===== config.mk =====
export PLATFORM = ihp-sg13g2
export DESIGN_NAME = io_mmio_responder_flat
export DESIGN_NICKNAME = d
export VERILOG_FILES = /design/src/rtl/io_mmio_if.sv /design/src/rtl/io_mmio_responder.sv /design/src/flat_wrapper.sv
export SDC_FILE = /design/constraint.sdc
export NUM_CORES = 1
export LEC_CHECK = 0
export BUFFER_PORTS_ARGS = -buffer_cell sg13g2_buf_2
export CAP_MARGIN = 20
export CORE_MARGIN = 20
export CORE_UTILIZATION = 40
export DETAILED_ROUTE_END_ITERATION = 10
export HOLD_SLACK_MARGIN = 0.03
export PLACE_DENSITY_LB_ADDON = 0.2
export SYNTH_ARGS = -nofsm -noshare
export SYNTH_HDL_FRONTEND = slang
export SYNTH_SLANG_ARGS = --single-unit
export TNS_END_PERCENT = 50

===== constraint.sdc =====
create_clock -name clk -period 1.9 [get_ports clk]
set_input_delay 0.285 -clock clk [delete_from_list [all_inputs] [get_ports clk]]
set_output_delay 0.285 -clock clk [all_outputs]
set_load 0.1 [all_outputs]

===== src/rtl/io_mmio_if.sv =====
// Core-side data-access bus into the I/O region: request fields plus the
// registered load data returned one cycle later.
interface io_mmio_if;
  logic        io_en;
  logic [31:0] addr;
  logic        re;
  logic [3:0]  wea;
  logic [31:0] wdata;
  logic [31:0] rdata;

  modport master (output io_en, addr, re, wea, wdata, input rdata);
  modport slave  (input io_en, addr, re, wea, wdata, output rdata);
endinterface


===== src/rtl/io_mmio_responder.sv =====
// I/O-space responder: UART tx holding register, UART rx FIFO, sticky status,
// cycle and retired-instruction counters. Load data is registered (1-cycle).
module io_mmio_responder #(
  parameter int RX_FIFO_DEPTH = 8
) (
  input  logic        clk,
  input  logic        rst_n,
  io_mmio_if.slave    bus,
  input  logic        inst_retire,
  output logic [7:0]  uart_tx_data,
  output logic        uart_tx_valid,
  input  logic        uart_tx_ready,
  input  logic [7:0]  uart_rx_data,
  input  logic        uart_rx_valid,
  output logic        uart_rx_ready
);
  localparam int PW = (RX_FIFO_DEPTH > 1) ? $clog2(RX_FIFO_DEPTH) : 1;
  localparam logic [PW:0] DEPTH_C = RX_FIFO_DEPTH[PW:0];

  localparam logic [7:0] A_STATUS = 8'h00;
  localparam logic [7:0] A_RXDATA = 8'h04;
  localparam logic [7:0] A_TXDATA = 8'h08;
  localparam logic [7:0] A_CYCLE  = 8'h10;
  localparam logic [7:0] A_INSTRET = 8'h14;
  localparam logic [7:0] A_CNTRST = 8'h18;

  typedef struct packed {
    logic       ld;
    logic       st;
    logic       st_b0;
    logic [7:0] off;
  } req_t;

  req_t req;
  assign req.ld    = bus.io_en & bus.re;
  assign req.st    = bus.io_en & (|bus.wea);
  assign req.st_b0 = bus.io_en & bus.wea[0];
  assign req.off   = bus.addr[7:0];

  logic unused_bits;
  assign unused_bits = ^{bus.addr[31:8], bus.wdata[31:8]};

  // ---------------- rx FIFO ----------------
  logic [7:0]    rx_mem [RX_FIFO_DEPTH];
  logic [PW-1:0] rx_wr_ptr, rx_rd_ptr;
  logic [PW:0]   rx_cnt;
  logic          rx_empty, rx_full, rx_push, rx_pop;

  assign rx_empty      = (rx_cnt == '0);
  assign rx_full       = (rx_cnt == DEPTH_C);
  assign uart_rx_ready = ~rx_full;
  assign rx_push       = uart_rx_valid & ~rx_full;
  // An empty-FIFO pop is a no-op even if a byte lands in the same cycle.
  assign rx_pop        = req.ld & (req.off == A_RXDATA) & ~rx_empty;

  always_ff @(posedge clk or negedge rst_n) begin
    if (!rst_n) begin
      rx_wr_ptr <= '0;
      rx_rd_ptr <= '0;
      rx_cnt    <= '0;
    end else begin
      if (rx_push) rx_wr_ptr <= rx_wr_ptr + 1'b1;
      if (rx_pop)  rx_rd_ptr <= rx_rd_ptr + 1'b1;
      case ({rx_push, rx_pop})
        2'b10:   rx_cnt <= rx_cnt + 1'b1;
        2'b01:   rx_cnt <= rx_cnt - 1'b1;
        default: rx_cnt <= rx_cnt;
      endcase
    end
  end

  always_ff @(posedge clk) begin
    if (rx_push) rx_mem[rx_wr_ptr] <= uart_rx_data;
  end

  // ---------------- tx holding register ----------------
  logic tx_ovr, tx_fire, tx_st;
  assign tx_fire = uart_tx_valid & uart_tx_ready;
  assign tx_st   = req.st_b0 & (req.off == A_TXDATA);

  always_ff @(posedge clk or negedge rst_n) begin
    if (!rst_n) begin
      uart_tx_valid <= 1'b0;
      uart_tx_data  <= '0;
      tx_ovr        <= 1'b0;
    end else begin
      // A drain in the same cycle frees the slot for the incoming byte.
      if (tx_st && (!uart_tx_valid || tx_fire)) begin
        uart_tx_valid <= 1'b1;
        uart_tx_data  <= bus.wdata[7:0];
      end else if (tx_fire) begin
        uart_tx_valid <= 1'b0;
      end
      if (tx_st && uart_tx_valid && !tx_fire) tx_ovr <= 1'b1;
      else if (req.st && req.off == A_STATUS) tx_ovr <= 1'b0;
    end
  end

  // ---------------- counters ----------------
  logic [31:0] cyc_cnt, ret_cnt;
  logic        cnt_clr;
  assign cnt_clr = req.st & (req.off == A_CNTRST);

  always_ff @(posedge clk or negedge rst_n) begin
    if (!rst_n) begin
      cyc_cnt <= '0;
      ret_cnt <= '0;
    end else if (cnt_clr) begin
      cyc_cnt <= '0;
      ret_cnt <= '0;
    end else begin
      cyc_cnt <= cyc_cnt + 32'd1;
      if (inst_retire) ret_cnt <= ret_cnt + 32'd1;
    end
  end

  // ---------------- load path ----------------
  logic [31:0] rd_mux;
  always_comb begin
    rd_mux = '0;
    case (req.off)
      A_STATUS:  rd_mux = {28'd0, rx_full, tx_ovr, ~rx_empty, ~uart_tx_valid};
      A_RXDATA:  rd_mux = rx_empty ? 32'd0 : {24'd0, rx_mem[rx_rd_ptr]};
      A_CYCLE:   rd_mux = cyc_cnt;
      A_INSTRET: rd_mux = ret_cnt;
      default:   rd_mux = '0;
    endcase
  end

  always_ff @(posedge clk or negedge rst_n) begin
    if (!rst_n)      bus.rdata <= '0;
    else if (req.ld) bus.rdata <= rd_mux;
  end
endmodule

===== src/flat_wrapper.sv =====
// flat-port wrapper written by rule: the top's interface ports become plain ports
module io_mmio_responder_flat 
#(
  parameter int RX_FIFO_DEPTH = 8
)
  (clk, rst_n, inst_retire, uart_tx_data, uart_tx_valid, uart_tx_ready, uart_rx_data, uart_rx_valid, uart_rx_ready, bus_io_en, bus_addr, bus_re, bus_wea, bus_wdata, bus_rdata);
  io_mmio_if bus_i ();
  input  logic clk;
  input  logic rst_n;
  input  logic inst_retire;
  output logic [7:0] uart_tx_data;
  output logic uart_tx_valid;
  input  logic uart_tx_ready;
  input  logic [7:0] uart_rx_data;
  input  logic uart_rx_valid;
  output logic uart_rx_ready;
  input wire logic [$bits(bus_i.io_en)-1:0] bus_io_en;
  input wire logic [$bits(bus_i.addr)-1:0] bus_addr;
  input wire logic [$bits(bus_i.re)-1:0] bus_re;
  input wire logic [$bits(bus_i.wea)-1:0] bus_wea;
  input wire logic [$bits(bus_i.wdata)-1:0] bus_wdata;
  output wire logic [$bits(bus_i.rdata)-1:0] bus_rdata;
  assign bus_i.io_en = bus_io_en;
  assign bus_i.addr = bus_addr;
  assign bus_i.re = bus_re;
  assign bus_i.wea = bus_wea;
  assign bus_i.wdata = bus_wdata;
  assign bus_rdata = bus_i.rdata;
  io_mmio_responder #(.RX_FIFO_DEPTH(RX_FIFO_DEPTH)) u_core (.clk(clk), .rst_n(rst_n), .bus(bus_i), .inst_retire(inst_retire), .uart_tx_data(uart_tx_data), .uart_tx_valid(uart_tx_valid), .uart_tx_ready(uart_tx_ready), .uart_rx_data(uart_rx_data), .uart_rx_valid(uart_rx_valid), .uart_rx_ready(uart_rx_ready));
endmodule

==> results_dict.tcl, run 1 <==
set metrics [dict create \
    status "finished, violations left" \
    violations "fanout limit" \
    nNetsFinal 1034 \
    synth_area_leader_cell "dfrbpq_1" \
    post_dp_cell_area_mm2 0.01689 \
    powerDensity_mw_per_mm2 645.7 \
    die_w_um 238.3 \
    post-route-min-period_ps 1483 \
    worstPathMaxFanout 6 \
    cpPeakStageDelay_ps 340 \
    vias 5670 \
    yosys_warnings 1 \
    syn_area_mm2 0.01573 \
    diodes 0 \
    area_growth_pct 17.33 \
    hold_path.class "input pin to flop" \
    cts_resized 0 \
    hold_viol_final 0 \
    initial_core_util_pct 41.27 \
    max_freq_mhz 674.4 \
    cts_htree_levels 5 \
    synth_cell_types 36 \
    fin_area_mm2 0.01846 \
    place_ws_ps 224.1 \
    netlist_instances 748 \
    antenna_left 0 \
    path_common_cell "nand4_1" \
    vias_per_cell 5.900 \
    clock_skew_ps 6.043 \
    path_cells "nand4_1 > buf_1 > nor4_2 > nand4_1 > xor2_1 > nor2_1" \
    dieArea_mm2 0.05680 \
    synthTopCellsByArea "dfrbpq_1, mux2_1, xor2_1, mux4_1, nor2_1" \
    crit_type "flop to flop" \
    place_inst 900 \
    routabilityCongestion 0.4842 \
    cts_setup_buffers 0 \
    synth_ff_type "dfrbpq_1" \
    layout_worst_path_cycle_share_pct 78.04 \
    grt_pass1_vias 5900 \
    coreArea_mm2 0.03812 \
    tritoncts.num_buffers 49 \
    slew_violations 0 \
    maxSlewHeadroom_pct 86.27 \
    synth-seq-area-share_pct 56.05 \
    final_common_cell "dfrbpq_1" \
    fanout_violations 1 \
    die_h_um 238.3 \
    drv_cap 0 \
    cts_tree "built" \
    grt_pass1_wl_um 41140 \
    grt_max_degree 17 \
    clk_latency_ps 370 \
    cts_sinks 180 \
    cts_hold_buf 0 \
    final.setup.tns_ps 0 \
    layout-drive-gt1-share_pct 15.09 \
    path_clk_slew_ps 30 \
    critPathCaptureType "flop" \
    arrival_ps 1730 \
    io_pins 125 \
    route.detailed.drc 0 \
    setup_viol 0 \
    antenna_found_initial 0 \
    drt-total-wl_um 26760 \
    rsz0062_at_grt "no" \
    p_leak_uw 1.346 \
    vdd_drop_max_mv 10.76 \
    multiInputGateArea_mm2 0.006165 \
    finalPower_uw 11920 \
    start_kind "flop" \
    firstDrtPassIters 5 \
    cts_buffer_depth 3 \
    track_usage_pct 6.247 \
    cp_slowest_cell "nor4_2" \
    io_buffers 76 \
    syn_avg_cell_area_um2 21.04 \
    fin_cells 961 \
    regArea_mm2 0.008818 \
    dp_hpwl_um 19750 \
    avgRoutedWirePerCell_um 27.84 \
    cts_root_buf "buf_8" \
    final_cell_mix "dfrbpq_1, mux2_1, buf_2" \
    fill_cells 2136 \
    drt_iter0_drc 211 \
    grt_overflow 0 \
    taps 0 \
    cp.required_ps 2150 \
    rows 51 \
    post-route-worst-setup-slack_ps 417.2 \
    ys_ff_latch 180 \
    synth_top_area_share_pct 56.05 \
    worst_pin_slew_ps 344.2 \
]
critical path: cells and delay by family (launching register included):
kind                   cells  cell delay, ps
flip-flops                 1             220
XOR/XNOR                   1             130
buffers and inverters      1             190
AND/OR/NAND/NOR            4             830
kinds of logic after synthesis:
group                  after synthesis  synth area share [%]
AND/OR/NAND/NOR                    212                 12.33
other                                1               0.04613
flip-flops                         180                 56.05
XOR/XNOR                            68                 6.273
AO/OA/AOI/OAI                       72                 4.710
buffers and inverters               95                 4.728
multiplexers                       120                 15.87
synth_stat cells, types with 3 or more instances:
library cell,count
inv_1,38
a22oi_1,29
nand2_1,23
and2_1,8
nor3_1,7
nor2b_1,9
and4_1,5
or2_1,3
buf_2,29
nor4_2,3
or3_1,4
nand3_1,36
mux2_1,104
dfrbpq_1,180
nand2b_1,6
o21ai_1,16
nor2_1,70
buf_8,3
xor2_1,47
nand4_1,23
buf_4,3
nor3_2,5
nor4_1,3
a21oi_1,20
xnor2_1,21
a221oi_1,4
buf_1,22
mux4_1,16
registers in the layout, summed over array words and instances, names as in the netlist:
register,count
u_core.uart_tx_data,8
u_core.ret_cnt,32
u_core.tx_ovr,1
u_core.rx_mem,64
u_core.bus.rdata,32
u_core.uart_tx_valid,1
u_core.rx_cnt,4
u_core.cyc_cnt,32
u_core.rx_rd_ptr,3
u_core.rx_wr_ptr,3
metrics by stage:
step	hold slack (ps)	util [%]
floorplan	270.6	-
CTS	87.90	48.42
finish	110.3	48.42
global placement	281.9	44.31
detailed placement	282.3	44.31
global route	73.39	48.42
worst paths after layout:
kind | slack, ps | cells past startpoint | to | startpoint
max in group asynchronous | 1180 | 3 | u_core.uart_tx_data[5]$_DFFE_PN0P_ | rst_n
worst max register to register | 420 | 6 | u_core.ret_cnt[19]$_DFFE_PN0P_ | u_core.ret_cnt[1]$_DFFE_PN0P_
worst min-delay path | 110 | 2 | u_core.uart_tx_data[2]$_DFFE_PN0P_ | bus_wdata[2]
worst max-delay path | 420 | 6 | u_core.ret_cnt[19]$_DFFE_PN0P_ | u_core.ret_cnt[1]$_DFFE_PN0P_
worst min register to register | 290 | 2 | u_core.bus.rdata[0]$_DFFE_PN0P_ | u_core.bus.rdata[0]$_DFFE_PN0P_
min in group asynchronous | 350 | 2 | u_core.cyc_cnt[10]$_DFF_PN0_ | rst_n
where the power goes:
part,internal (µW),switching (µW),total (µW)
registers,6390,408,6800
clock network,2520,1200,3720
logic,846,556,1400
layer usage:
layer | global-route usage (%) | routed length (µm) | vias up
Metal1 | - | - | 3122
Metal2 | 16.46 | 15660 | 2501
Metal3 | 9.312 | 10820 | 47
Metal4 | 0 | 274 | 0
Metal5 | 0 | 0 | -
cell type report:
type                    instances  area share (%)
flip-flops and latches        180           47.76
inverters                      38           1.120
repair buffers                146           6.703
multi-input cells             472           33.40
clock inverters                12          0.3538
clock buffers                  49           8.147
tie cells                      64           2.516
(Power assumes the default switching activity.)
==> inputs of run 2 (changes only) <==
--- a/config.mk
+++ b/config.mk
@@ -5,6 +5,7 @@
 export SDC_FILE = /design/constraint.sdc
 export NUM_CORES = 1
 export LEC_CHECK = 0
+export ABC_AREA = 1
 export BUFFER_PORTS_ARGS = -buffer_cell sg13g2_buf_2
 export CAP_MARGIN = 20
 export CORE_MARGIN = 20
==> constraint.sdc (replaced) <==
create_clock -name clk -period 1.4 [get_ports clk]
set_input_delay 0.21 -clock clk [delete_from_list [all_inputs] [get_ports clk]]
set_output_delay 0.21 -clock clk [all_outputs]
set_load 0.1 [all_outputs]
==> run 2 against run 1 <==
The run ends with fanout limit, setup timing unresolved. Synthesized cell count rose by 16%. Sequential share of layout area fell by 3.9 points. Via count rose by 22%. Setup slack got worse by 1100 ps. Sequential power rose by 36%. Critical endpoint is now u_core.cyc_cnt[25]$_DFF_PN0_. Largest cell class unchanged. Highest routed layer unchanged.
==> results_dict.tcl, run 2 <==
set metrics [dict create \
    worstPathMaxFanout 3 \
    cp.required_ps 1640 \
    ys_ff_latch 180 \
    grt_pass1_wl_um 47140 \
    grtUsagemetal3_pct 11.16 \
    layout-drive-gt1-share_pct 23.06 \
    drt-total-wl_um 30220 \
    tritoncts.num_buffers 49 \
    grt_use_metal4_pct 0.1198 \
    cp_slowest_cell "dfrbpq_1" \
    synth_cell_types 24 \
    diodes 0 \
    powerDensity_mw_per_mm2 834.1 \
    drv_cap 0 \
    cpPeakStageDelay_ps 180 \
    synth_top_area_share_pct 58.36 \
    track_usage_pct 7.314 \
    maxSlewHeadroom_pct 78.87 \
    vias 6902 \
    worst_pin_slew_ps 529.8 \
    cts_htree_levels 5 \
    fanout_violations 1 \
    use_metal2_pct 18.83 \
    layout_worst_path_cycle_share_pct 147.8 \
    largest_reg_flops 64 \
    cts_tree "built" \
    final_common_cell "dfrbpq_1" \
    grt_overflow 0 \
    yosys_warnings 1 \
    area_growth_pct 33.29 \
    clock_skew_ps 7.085 \
    yosysMostFrequentCell "dfrbpq_1" \
    io_pins 125 \
    coreArea_mm2 0.03665 \
    firstDrtPassIters 5 \
    synthTopCellsByCount "dfrbpq_1, nor2_1, inv_1, nor3_1, nand2_1" \
    io_buffers 76 \
    clk_latency_ps 370 \
    synth-seq-area-share_pct 58.36 \
    cts_root_buf "buf_8" \
    final_cell_mix "dfrbpq_1, buf_1, buf_2" \
    final_util_pct 54.95 \
    setup_viol 35 \
    cts_buffer_depth 3 \
    rows 50 \
    finalPower_uw 16800 \
    route.detailed.drc 0 \
    hold_path.class "input pin to flop" \
    path_cells "nand3_1 > nor3_2 > nand4_1 > buf_2 > nor3_2 > nand4_1 > buf_2 > nor3_2 > nand4_1 > nor3_2 > nand4_1 > buf_2 > buf_2 > buf_8 > nor3_2 > nor2_2 > nor3_2" \
    hold_viol_final 0 \
    dieArea_mm2 0.05492 \
    path_common_cell "nor3_2" \
    post-route-min-period_ps 2069 \
    netlist_instances 871 \
    grt_pass1_vias 7251 \
    crit_type "flop to flop" \
    path_clk_slew_ps 30 \
    dp_hpwl_um 21790 \
    status "finished, violations left" \
    grt.busiest_layer "Metal2" \
    synth_area_leader_cell "dfrbpq_1" \
    start_kind "flop" \
    vias_per_cell 5.452 \
    post-route-worst-setup-slack_ps -669.1 \
    slew_violations 0 \
    die_w_um 234.4 \
    syn_area_mm2 0.01511 \
    max_freq_mhz 483.3 \
    p_leak_uw 1.164 \
    violations "fanout limit, setup timing" \
    taps 0 \
    die_h_um 234.4 \
    largest-register "u_core.rx_mem" \
    initial_core_util_pct 41.23 \
    nNetsFinal 1339 \
    cts_sinks 180 \
    routabilityCongestion 0.4754 \
    antenna_found_initial 0 \
    critPathCaptureType "flop" \
    arrival_ps 2310 \
    rsz0062_at_grt "yes" \
    syn_avg_cell_area_um2 17.35 \
    antenna_left 0 \
    vdd_drop_max_mv 13.19 \
    grt_max_degree 17 \
    avgRoutedWirePerCell_um 23.87 \
    drt_iter0_drc 311 \
    timing.hold.ws_ps 69.97 \
    synthTopCellsByArea "dfrbpq_1, mux2_1, nor2_1, nor3_1, inv_1" \
    synth_ff_type "dfrbpq_1" \
]
run 2: cell types whose count changed after synthesis, moves of 24 or more:
cell / delta
buf_1: +24
a21oi_1: +36
buf_2: -29
nor2_1: +49
nand2_1: +36
inv_1: +67
xor2_1: -47
mux2_1: -46
nor3_1: +58
run 2: logic make-up after synthesis:
family | Yosys count | share of synthesized area [%]
buf+inv | 151 | 5.992
simple gates | 321 | 17.77
compound gates | 152 | 10.09
flops | 180 | 58.36
other cells | 1 | 0.04804
mux | 58 | 6.965
xor+xnor | 8 | 0.7686
run 2: worst paths after layout:
| check | slack, ps | cells past startpoint | startpoint | end |
|---|---|---|---|---|
| setup / recovery | -670 | 17 | u_core.cyc_cnt[2]$_DFF_PN0_ | u_core.cyc_cnt[25]$_DFF_PN0_ |
| hold / removal | 70 | 3 | uart_rx_data[2] | u_core.rx_mem[5][2]$_DFFE_PP_ |
| setup reg to reg | -670 | 17 | u_core.cyc_cnt[2]$_DFF_PN0_ | u_core.cyc_cnt[25]$_DFF_PN0_ |
| hold reg to reg | 290 | 1 | u_core.rx_cnt[0]$_DFFE_PN0P_ | u_core.rx_cnt[0]$_DFFE_PN0P_ |
| max in group asynchronous | 830 | 3 | rst_n | u_core.cyc_cnt[16]$_DFF_PN0_ |
| min in group asynchronous | 110 | 1 | rst_n | u_core.bus.rdata[15]$_DFFE_PN0P_ |
run 2: final cells by class:
cell class	count	area (µm²)
Sequential cell	180	8831
Tie cell	64	464.5
Inverter	105	622.3
Clock buffer	49	1504
Fill cell	1998	16510
Timing Repair Buffer	317	2905
Clock inverter	12	65.32
Multi-Input combinational cell	539	5748
run 2: worst max-delay path: cells and delay by family (launching register included):
family | cells | cell delay (ps)
buffers and inverters | 5 | 490
DFF | 1 | 180
and+or+nand+nor | 12 | 1260
run 2: power breakdown:
group          switching (µW)  internal (µW)
Sequential                469           8760
Clock                    1650           3420
Combinational            1370           1130
run 2: stage by stage:
stage	setup TNS [ps]	instances	worst slack, ps	cell area (µm²)
3_5_place_dp	-13680	1157	-630.5	17610
6_report	-12570	1266	-669.1	20140
5_1_grt	-20320	1266	-868.9	20140
2_1_floorplan	-49300	934	-764.0	15760
4_1_cts	-14010	1278	-615.7	19840
3_3_place_gp	-12540	1157	-602.8	17610
run 2: repair_timing:
item | in CTS | in global routing
gates resized for setup | 37 | 80
hold buffers | 8 | 1
endpoints found under the hold margin | 8 | 1
setup endpoints to repair | 45 | 84
setup buffers | 52 | 23
pin swaps | 22 | 37
run 2: per-layer routing:
metal | routed length [µm] | part of all wire [%] | up-vias
Metal1 | - | - | 3816
Metal2 | 17290 | 57 | 3008
Metal3 | 12400 | 41 | 78
Metal4 | 528 | 1.7 | 0
Metal5 | 0 | 0 | -
